File: src/rtl/dmem_arbiter.sv
// Data-memory arbiter: CPU MEM stage has fixed priority, debug/loader port uses free cycles.
// Build option: define DMEM_FAIR_EN to add a starvation guard for the debug port.
module dmem_arbiter #(
   parameter int ADDR_W = 64,
   parameter int DATA_W = 64,
   parameter int WAIT   = 0,
   parameter int STARVE = 4
) (
   input  logic              clk,
   input  logic              rst,
   input  logic              cpu_rd_i,
   input  logic              cpu_wr_i,
   input  logic [ADDR_W-1:0] cpu_addr_i,
   input  logic [DATA_W-1:0] cpu_wdata_i,
   output logic [DATA_W-1:0] cpu_rdata_o,
   output logic              cpu_stall_o,
   input  logic              dbg_req_i,
   input  logic              dbg_we_i,
   input  logic [ADDR_W-1:0] dbg_addr_i,
   input  logic [DATA_W-1:0] dbg_wdata_i,
   output logic              dbg_gnt_o,
   output logic              dbg_done_o,
   output logic [DATA_W-1:0] dbg_rdata_o,
   output logic              mem_rd_o,
   output logic              mem_wr_o,
   output logic [ADDR_W-1:0] mem_addr_o,
   output logic [DATA_W-1:0] mem_wdata_o,
   input  logic [DATA_W-1:0] mem_rdata_i
);

   typedef enum logic [1:0] {IDLE, CPU, DBG} state_t;

   localparam logic [2:0] WAIT_C = 3'(WAIT);

   state_t      state_q, state_d;
   logic [2:0]  wcnt_q, wcnt_d;
   logic        cpu_req;
   logic        own_cpu, own_dbg;
   logic        last;
   logic        dbg_first;
   logic        act_cpu, act_dbg;

   assign cpu_req = cpu_rd_i | cpu_wr_i;

`ifdef DMEM_FAIR_EN
   localparam int SW = (STARVE < 1) ? 1 : $clog2(STARVE + 1);

   logic [SW-1:0] starve_q;

   // Counts CPU completions that overtook a waiting debug request.
   always_ff @(posedge clk or posedge rst) begin
      if (rst)
         starve_q <= '0;
      else if (!dbg_req_i || own_dbg)
         starve_q <= '0;
      else if (own_cpu && last && starve_q != SW'(STARVE))
         starve_q <= starve_q + 1'b1;
   end

   assign dbg_first = dbg_req_i && (starve_q == SW'(STARVE));
`else
   logic cfg_unused;
   assign cfg_unused = (STARVE != 0);
   assign dbg_first  = 1'b0;
`endif

   always_ff @(posedge clk or posedge rst) begin
      if (rst) begin
         state_q <= IDLE;
         wcnt_q  <= 3'd0;
      end else begin
         state_q <= state_d;
         wcnt_q  <= wcnt_d;
      end
   end

   // Owner: combinational arbitration in IDLE, registered state otherwise.
   // A registered owner that drops its request loses the memory at once.
   always_comb begin
      own_cpu = 1'b0;
      own_dbg = 1'b0;
      state_d = state_q;
      wcnt_d  = wcnt_q;
      case (state_q)
         IDLE: begin
            if (cpu_req && !dbg_first)
               own_cpu = 1'b1;
            else if (dbg_req_i)
               own_dbg = 1'b1;
         end
         CPU:     own_cpu = cpu_req;
         DBG:     own_dbg = dbg_req_i;
         default: ;
      endcase
      last = (own_cpu || own_dbg) && (wcnt_q == WAIT_C);
      if (!(own_cpu || own_dbg) || last) begin
         state_d = IDLE;
         wcnt_d  = 3'd0;
      end else begin
         state_d = own_cpu ? CPU : DBG;
         wcnt_d  = wcnt_q + 3'd1;
      end
   end

   // Every output is forced low while reset is asserted.
   assign act_cpu = !rst && own_cpu;
   assign act_dbg = !rst && own_dbg;

   assign mem_rd_o    = (act_cpu && cpu_rd_i && !cpu_wr_i) || (act_dbg && !dbg_we_i);
   assign mem_wr_o    = (act_cpu && cpu_wr_i) || (act_dbg && dbg_we_i);
   assign mem_addr_o  = act_cpu ? cpu_addr_i  : (act_dbg ? dbg_addr_i  : '0);
   assign mem_wdata_o = act_cpu ? cpu_wdata_i : (act_dbg ? dbg_wdata_i : '0);
   assign cpu_rdata_o = act_cpu ? mem_rdata_i : '0;
   assign cpu_stall_o = !rst && cpu_req && !(own_cpu && last);
   assign dbg_gnt_o   = act_dbg;
   assign dbg_done_o  = act_dbg && last;

   always_ff @(posedge clk or posedge rst) begin
      if (rst)
         dbg_rdata_o <= '0;
      else if (own_dbg && last && !dbg_we_i)
         dbg_rdata_o <= mem_rdata_i;
   end

endmodule
File: config.mk
export PLATFORM = ihp-sg13g2
export DESIGN_NAME = dmem_arbiter
export DESIGN_NICKNAME = d
export VERILOG_FILES = /design/src/rtl/dmem_arbiter.sv
export SDC_FILE = /design/constraint.sdc
export NUM_CORES = 1
export LEC_CHECK = 0
export ABC_AREA = 0
export BUFFER_PORTS_ARGS = -buffer_cell sg13g2_buf_2
export CAP_MARGIN = 25
export CELL_PAD_IN_SITES_DETAIL_PLACEMENT = 1
export CELL_PAD_IN_SITES_GLOBAL_PLACEMENT = 2
export CORE_ASPECT_RATIO = 2
export CORE_UTILIZATION = 19
export CTS_CLUSTER_SIZE = 6
export DETAILED_ROUTE_END_ITERATION = 7
export PLACE_DENSITY = 0.8
export SETUP_SLACK_MARGIN = 0.4
export SLEW_MARGIN = 25
export SYNTH_ARGS = -nofsm -noshare
export SYNTH_HDL_FRONTEND = slang
export SYNTH_SLANG_ARGS = --single-unit
export TNS_END_PERCENT = 20
File: constraint.sdc
create_clock -name clk -period 2.3 [get_ports clk]
set_input_delay 0.115 -clock clk [delete_from_list [all_inputs] [get_ports clk]]
set_output_delay 0.115 -clock clk [all_outputs]
set_load 0.1 [all_outputs]
Word level (Yosys, flattened, before mapping)
Index checks and enable logic that the tools add are counted.
- flip-flop bits (word level): 69
- input bits: 326
- output and inout bits: 261
- logic and storage cells: 45
- add/sub/neg operators: 1
- eq/ne operators: 2
- muxes and demuxes: 13
- bitwise gates (word level): 1
- reduce and logical (&&, ||, !) cells: 25
- operators with widths (cell ; number):
    two-way mux 64 bit ; 5
    logical AND 1 bit ; 14
    zero test 1 bit ; 5
    logical OR 1 bit ; 4
    two-way mux 2 bit ; 2
    one-hot mux 1 bit (2 select lines) ; 2
    adder 3 x 1 -> 3 bit (second input constant) ; 1
    zero test 3 bit ; 1
    two-way mux 1 bit ; 3
    two-way mux 3 bit ; 1
    equality test 2 x 1 -> 1 bit (second input constant) ; 1
    equality test 2 bit (second input constant) ; 1
    zero test 2 bit ; 1
    OR 1 bit ; 1

Logic depth before layout (Yosys ltp)
Gate-level depths: netlist of run 1.
- depth in word-level cells: 8
- gate-level depth with buffers: 7
- gate-level depth less buffers: 5

Least setup slack after synthesis of run 1
No wires, ideal clock.
- path kind: input -> output
- start: in rst
- end: out mem_addr_o[36]
- data arrival time: 2.368 ns
- data required time: 2.185 ns
- path slack: -0.183 ns
- stages on the path: 6
- buffers on the path: 3
- cells stage by stage: inv_1 > nand2b_1 > buf_2 > buf_8 > buf_8 > o21ai_1
- longest elaborated chain between the ends: 4
- elaborated cells on any way between the ends: 5
- those cells by class: 2 x mux; 3 x reduce/logical
- RTL lines (element ; RTL line ; text):
    start, declared ; 10 ; input logic rst,
    zero test 1 bit (no source line) (*) ; -- ;
    logical AND 1 bit ; 107 ; assign act_dbg = !rst && own_dbg;
    two-way mux 64 bit ; 111 ; assign mem_addr_o = act_cpu ? cpu_addr_i : (act_dbg ? dbg_addr_i : '0);
    two-way mux 64 bit (*) ; 111 ;
    end, declared ; 26 ; output logic [ADDR_W-1:0] mem_addr_o,
Every way passes the cells marked *; elsewhere a longest branch is shown, timed or not.

Worst setup path after layout of run 1
- start: reg state_q[1]
- end: out mem_addr_o[61]
- longest elaborated chain between the ends: 5
- elaborated cells on any way between the ends: 9
- those cells by class: 2 x eq/ne; 4 x mux; 3 x reduce/logical
- RTL lines (element ; RTL line ; text):
    start, declared ; 35 ; state_t state_q, state_d;
    start signal, assigned ; 72 ; state_q <= state_d;
    equality test 2 bit or zero test 2 bit (tied branches) ; 84 ; case (state_q)
    one-hot mux 1 bit (2 select lines) ; 84 ;
    logical AND 1 bit ; 107 ;
    two-way mux 64 bit ; 111 ;
    two-way mux 64 bit (*) ; 111 ;
Marked as above.

==> results of run 1 <==
cells in the mapped netlist:
cell	instances	area (um^2)
dfrbpq_1	69	3380
inv_1	131	713
o21ai_1	131	1190
mux2_1	60	1090
nor3_1	4	36.3
nand2b_1	2	18.1
buf_1	11	79.8
buf_16	6	272
nand2_1	130	943
and2_1	65	590
nand3b_1	1	12.7
nor2_2	1	10.9
xnor2_1	1	14.5
buf_4	1	14.5
nor2_1	5	36.3
nor2b_1	1	9.07
buf_2	15	136
nor3_2	1	16.3
nor2b_2	1	12.7
xor2_1	1	14.5
mux2_2	4	79.8
buf_8	11	259
metrics by stage:
step,util (%),instances,hold WS [ps]
2_1_floorplan,-,652,246
3_3_place_gp,30.6,1271,307
3_5_place_dp,30.7,1273,310
4_1_cts,33.2,1303,42.8
5_1_grt,33.2,1303,44.0
6_report,33.2,1303,81.9
sequential cells by signal (all words and copies together), names as in the netlist:
name,flops
dbg_rdata_o,64
state_q,2
wcnt_q,3
cells by family after synthesis:
logic type	count (synthesis)	share of synthesized area [%]
and+or+nand+nor	211	18.9
buffers and inverters	175	16.5
AOI/OAI and AO/OA	131	13.3
DFF	69	37.9
muxes	64	13.1
xor gates and xnor gates	2	0.325
final timing paths:
kind	depth (start not counted)	start	endpoint
min in group asynchronous	2	rst	dbg_rdata_o[25]
min reg2reg	1	dbg_rdata_o[59]	dbg_rdata_o[59]
max reg2reg	5	wcnt_q[0]	dbg_rdata_o[50]
max	7	state_q[1]	mem_addr_o[61]
max in group asynchronous	6	rst	dbg_rdata_o[54]
min	2	mem_rdata_i[57]	dbg_rdata_o[57]
layer usage:
| metal | wire [um] | track usage, % | part of all wire [%] | vias to the layer above |
|---|---|---|---|---|
| Metal2 | 21400 | 20.7 | 48 | 3019 |
| Metal3 | 21900 | 15.0 | 49 | 96 |
| Metal1 | - | - | - | 3368 |
| Metal4 | 1340 | 0.337 | 3.0 | 0 |
| Metal5 | 0 | 0 | 0 | - |
final cells by class:
cell class / instances / area [um^2]
clock inverter: 5 / 27.2
timing repair buffer: 665 / 5990
fill: 3617 / 30800
multi-input combinational: 408 / 4080
sequential: 69 / 3380
inverter: 131 / 719
clock buffer: 25 / 1130
power by group through the flow:
stage / clock network (W) / logic (W) / registers [W]
after floorplan: 0 / 0.00169 / 0.00437
after global placement: 0 / 0.00454 / 0.00261
after detailed placement: 0 / 0.00455 / 0.00262
after CTS: 0.00212 / 0.00455 / 0.00263
after global routing: 0.00218 / 0.00468 / 0.00267
final: 0.00210 / 0.00452 / 0.00261
==> impl_metrics.py, run 1 <==
metrics = {
    "synth": {
        "yosys_warnings": 1,
        "synth_area_um2": 8930,
        "syn_area_per_cell_um2": 13.7,
        "synth_fp_nets": 978,
        "seq_area_frac_synth_pct": 37.9,
        "syn_inst": 652,
        "ys_ff_latch": 69,
        "synth_cell_types": 22,
    },
    "status": {
        "status": "completed",
    },
    "grt": {
        "grtUsageTotal_pct": 8.88,
        "grt_max_degree": 9,
        "antenna_found_initial": 0,
        "grt_pass1_wl_um": 61100,
        "grt_pass1_vias": 7016,
        "grt_overflow_total": 0,
    },
    "clocking": {
        "clkLatencyLatePin_ps": 230,
        "cts-root-buf": "buf_16",
        "cts_tree": "done",
        "clk_pin_slew_ps": 20,
        "cts_sinks": 69,
        "cts_resized": 0,
        "cts_buffers": 25,
        "ctsHoldBuffers": 0,
        "htreeDepth": 4,
        "postCtsSetupBuffers": 0,
        "clock_path_buffers": 3,
    },
    "routing": {
        "num_vias": 6483,
        "wl_per_cell_um": 34.2,
        "routed_wl_um": 44600,
        "ant_nets": 0,
        "drc_errors": 0,
        "viasPerCell": 4.98,
        "drt-initial-drc-count": 332,
        "first_pass_iters": 4,
    },
    "critical_path": {
        "path_buf_inv": 4,
        "regToRegSetupSlack_ps": 790,
        "slowest_stage": "buf_2",
        "cp-start-kind": "flip-flop",
        "path_class": "reg2out",
        "crit_family": "buffers and inverters",
        "endpoint_kind": "output port",
        "crit_arrival_ps": 1620,
        "crit_required_ps": 2180,
        "path_max_fanout": 8,
        "cp_cell_sequence": "o21ai_1, nand2b_2, buf_8, buf_1, buf_1, o21ai_1, buf_2",
        "max_stage_delay_ps": 260,
    },
    "floorplan": {
        "die_area_um2": 64300,
        "nWellTaps": 0,
        "core_area_um2": 46200,
        "ios": 587,
        "num_rows": 80,
        "initial_core_util_pct": 19.3,
        "die_width_um": 188,
        "fp.dieH_um": 342,
    },
    "power_and_ir_drop": {
        "power_density_nw_per_um2": 602,
        "p_clk_share_pct": 22.8,
        "power.total_w": 0.00924,
        "p_sw_w": 0.00426,
        "ir_worst_vdd_v": 0.0169,
        "seqPwrFrac_pct": 28.3,
        "combPwrFrac_pct": 49.0,
        "power.leakage_nw": 1900,
        "switching_share_pct": 46.1,
        "p_int_w": 0.00497,
    },
    "timing": {
        "clock_skew_ps": 7.22,
        "drv_fanout": 0,
        "rsz0062_at_grt": "false",
        "min_period_over_period_pct": 75.6,
        "hold_viol": 0,
        "maxSlewViolCount": 0,
        "tightest_slew_ps": 429,
        "finalCriticalPeriod_ps": 1740,
        "fmax_mhz": 575,
        "finalSetupViolations": 0,
        "slew_headroom_pct": 82.9,
        "setup_tns_ps": 0,
        "setup_ws_ps": 562,
    },
    "run": {
        "timing.max_cap.violations": 0,
    },
    "place": {
        "dp_slack_ps": 670,
        "place_area_um2": 14200,
        "port_buffers": 586,
        "gp_congestion": 0.678,
        "dp_hpwl_um": 40300,
    },
    "layout": {
        "final_common_cell": "buf_2",
        "fin_area_um2": 15300,
        "final_cell_mix": "buf_2, inv_1, o21ai_1",
        "finalNetCount": 1626,
        "drive_above_1_share_pct": 49.1,
        "area_growth_pct": 71.7,
        "n_antenna_cell": 0,
    },
    "hold_path": {
        "hold_class": "in2reg",
    },
}
Power figures use the tool's default switching activity.
==> inputs of run 2 (changes only) <==
Settings changed: ABC_AREA 0 to 1, CORE_UTILIZATION 19 to 21.
Clock period 2.3 ns to 1.6 ns, I/O delays scaled along.
==> run 2 against run 1 <==
The flow now finishes with violations (max-fanout violations). Sequential power rose by 35%. Synthesized cell count rose by 25%. Final area rose by 64%. Power rose by 50%. Critical path depth rose by 1. First-iteration DRC count rose by 20%. Clock power rose by 5%. Routed wire length rose by 26%. Combinational power rose by 80%. Sequential cell count did not move. Critical path type unchanged. Die area rose by 7.0%. Final cell count rose by 16%. Highest routed layer unchanged.
==> impl_metrics.py, run 2 <==
metrics = {
    "status": {
        "status": "complete, but fails checks",
        "violations": "max-fanout violations",
    },
    "grt": {
        "antenna_found_initial": 0,
        "grt_pass1_vias": 8611,
        "grt_max_degree": 17,
        "grt_overflow_total": 0,
        "grt_pass1_wl_um": 75600,
        "grtUsageTotal_pct": 10.3,
    },
    "routing": {
        "routed_wl_um": 56200,
        "drc_errors": 0,
        "viasPerCell": 5.17,
        "wl_per_cell_um": 37.2,
        "num_vias": 7809,
        "ant_nets": 0,
        "drt-initial-drc-count": 399,
        "first_pass_iters": 4,
    },
    "clocking": {
        "cts-root-buf": "buf_16",
        "clock_path_buffers": 2,
        "clkLatencyLatePin_ps": 220,
        "clk_pin_slew_ps": 20,
        "cts_sinks": 69,
        "cts_buffers": 17,
        "cts_tree": "done",
        "htreeDepth": 4,
    },
    "timing": {
        "finalSetupViolations": 0,
        "clock_skew_ps": 8.57,
        "tightest_slew_ps": 243,
        "drv_fanout": 1,
        "finalCriticalPeriod_ps": 1290,
        "fmax_mhz": 775,
        "hold_viol": 0,
        "setup_tns_ps": 0,
        "min_period_over_period_pct": 80.7,
        "rsz0062_at_grt": "true",
        "maxSlewViolCount": 0,
        "slew_headroom_pct": 90.3,
    },
    "layout": {
        "fill_cells": 3242,
        "area_growth_pct": 136,
        "final_cell_mix": "buf_2, nand2_2, buf_16",
        "largest_register_ffs": 64,
        "reg_top3": "dbg_rdata_o x64, wcnt_q x3, state_q x2",
        "n_antenna_cell": 0,
        "regMostFlops": "dbg_rdata_o",
        "finalNetCount": 1826,
        "final_common_cell": "buf_2",
        "drive_above_1_share_pct": 63.8,
        "fin_util_pct": 50.6,
    },
    "critical_path": {
        "regToRegSetupSlack_ps": 380,
        "endpoint_kind": "output port",
        "crit_arrival_ps": 1210,
        "path_class": "reg2out",
        "reg2reg_depth": 10,
        "cp-start-kind": "flip-flop",
        "crit_required_ps": 1520,
        "path_max_fanout": 7,
    },
    "run": {
        "timing.max_cap.violations": 0,
    },
    "power_and_ir_drop": {
        "ir_worst_vdd_v": 0.00860,
        "power_density_nw_per_um2": 550,
        "power.leakage_nw": 1810,
    },
    "hold_path": {
        "holdPathStages": 3,
        "hold_class": "in2reg",
    },
    "synth": {
        "synth_fp_nets": 1141,
        "synth_cell_types": 22,
        "synth_area_um2": 10700,
        "synthMostInstantiatedCell": "nand2_1",
        "synth_ff_type": "dfrbpq_1",
        "synthTopCellsByCount": "nand2_1, nand3_1, nand2_2, dfrbpq_1, nor2b_1",
        "synth_top_area_cell": "dfrbpq_1",
        "syn_area_per_cell_um2": 13.1,
        "syn_inst": 815,
        "yosys_warnings": 1,
        "seq_area_frac_synth_pct": 31.7,
        "netlist.area_leader.share_pct": 31.7,
        "synth_area_leaders": "dfrbpq_1, nand2_1, nand3_1",
        "ys_ff_latch": 69,
    },
    "floorplan": {
        "num_rows": 83,
        "ios": 587,
        "die_area_um2": 68800,
        "die_width_um": 194,
        "fp.dieH_um": 354,
        "initial_core_util_pct": 21.4,
        "nWellTaps": 0,
        "core_area_um2": 49800,
    },
    "place": {
        "gp_congestion": 0.715,
        "dp_hpwl_um": 49100,
        "port_buffers": 586,
    },
}
-- run 2: cell types whose count changed in the layout (fill, tap and decap cells not counted), sizes merged, moves of 64 or more --
cell   change
nand2    +261
nand3    +194
o21ai    -130
inv      -117
and2      -64
buf       +64
mux2      -64
nor2b     +64
-- run 2: through the flow --
step                      total power (W)  area, um^2  setup slack [ps]  cells  hold slack (ps)
after floorplan                   0.00831       10700               340    815              181
after global placement             0.0111       22700               277   1466              265
after detailed placement           0.0112       22700               237   1466              275
after CTS                          0.0138       24700               293   1501             11.2
after global routing               0.0143       25200               222   1509             17.5
final                              0.0139       25200               309   1509             52.5
-- run 2: power breakdown --
group | total [W] | internal, W | switching, W
clock | 0.00220 | 0.00155 | 0.000648
combinational | 0.00814 | 0.00297 | 0.00518
sequential | 0.00352 | 0.00324 | 0.000279
total | 0.0139 | 0.00775 | 0.00611
-- run 2: critical path, cell delays in order (launching register included) --
cell and delay [ps]:
dfrbpq_1 160, nand2b_2 110, nor2_2 80, buf_2 110, buf_16 90, buf_8 70
nand3_1 170, nand2_2 100, buf_16 110
-- run 2: worst paths after layout --
kind,start,to
worst max-delay path,state_q[0],mem_addr_o[41]
worst min-delay path,mem_rdata_i[33],dbg_rdata_o[33]
worst max register to register,state_q[1],dbg_rdata_o[41]
worst min register to register,dbg_rdata_o[24],dbg_rdata_o[24]
max in group asynchronous,rst,dbg_rdata_o[58]
min in group asynchronous,rst,state_q[0]
-- run 2: cell type report --
class / count / area (um^2) / area share (%)
clock buffer: 17 / 771 / 3.06
clock inverter: 11 / 59.9 / 0.238
inverter: 8 / 54.4 / 0.216
multi-input combinational: 667 / 6340 / 25.2
sequential: 69 / 3380 / 13.4
timing repair buffer: 737 / 14600 / 57.9
-- run 2: repair_timing --
item                                    in CTS  in global routing
endpoints found under the setup margin     249                251
setup buffers                                7                  8
pin swaps                                   23                 25
cloned                                       0                  0
hold buffers                                 0                  0
gates resized for setup                    230                 62
-- run 2: routing by layer --
layer	wire length, um	GRT usage [%]
Metal5	0	0
Metal4	828	0.192
Metal3	28300	18.3
Metal2	27100	22.8
-- run 2: kinds of logic after synthesis --
| kind of cell | share of synthesized area [%] |
|---|---|
| simple gates | 54.1 |
| buf+inv | 14.0 |
| flops | 31.7 |
| compound gates | 0.170 |
| xor+xnor | 0.136 |
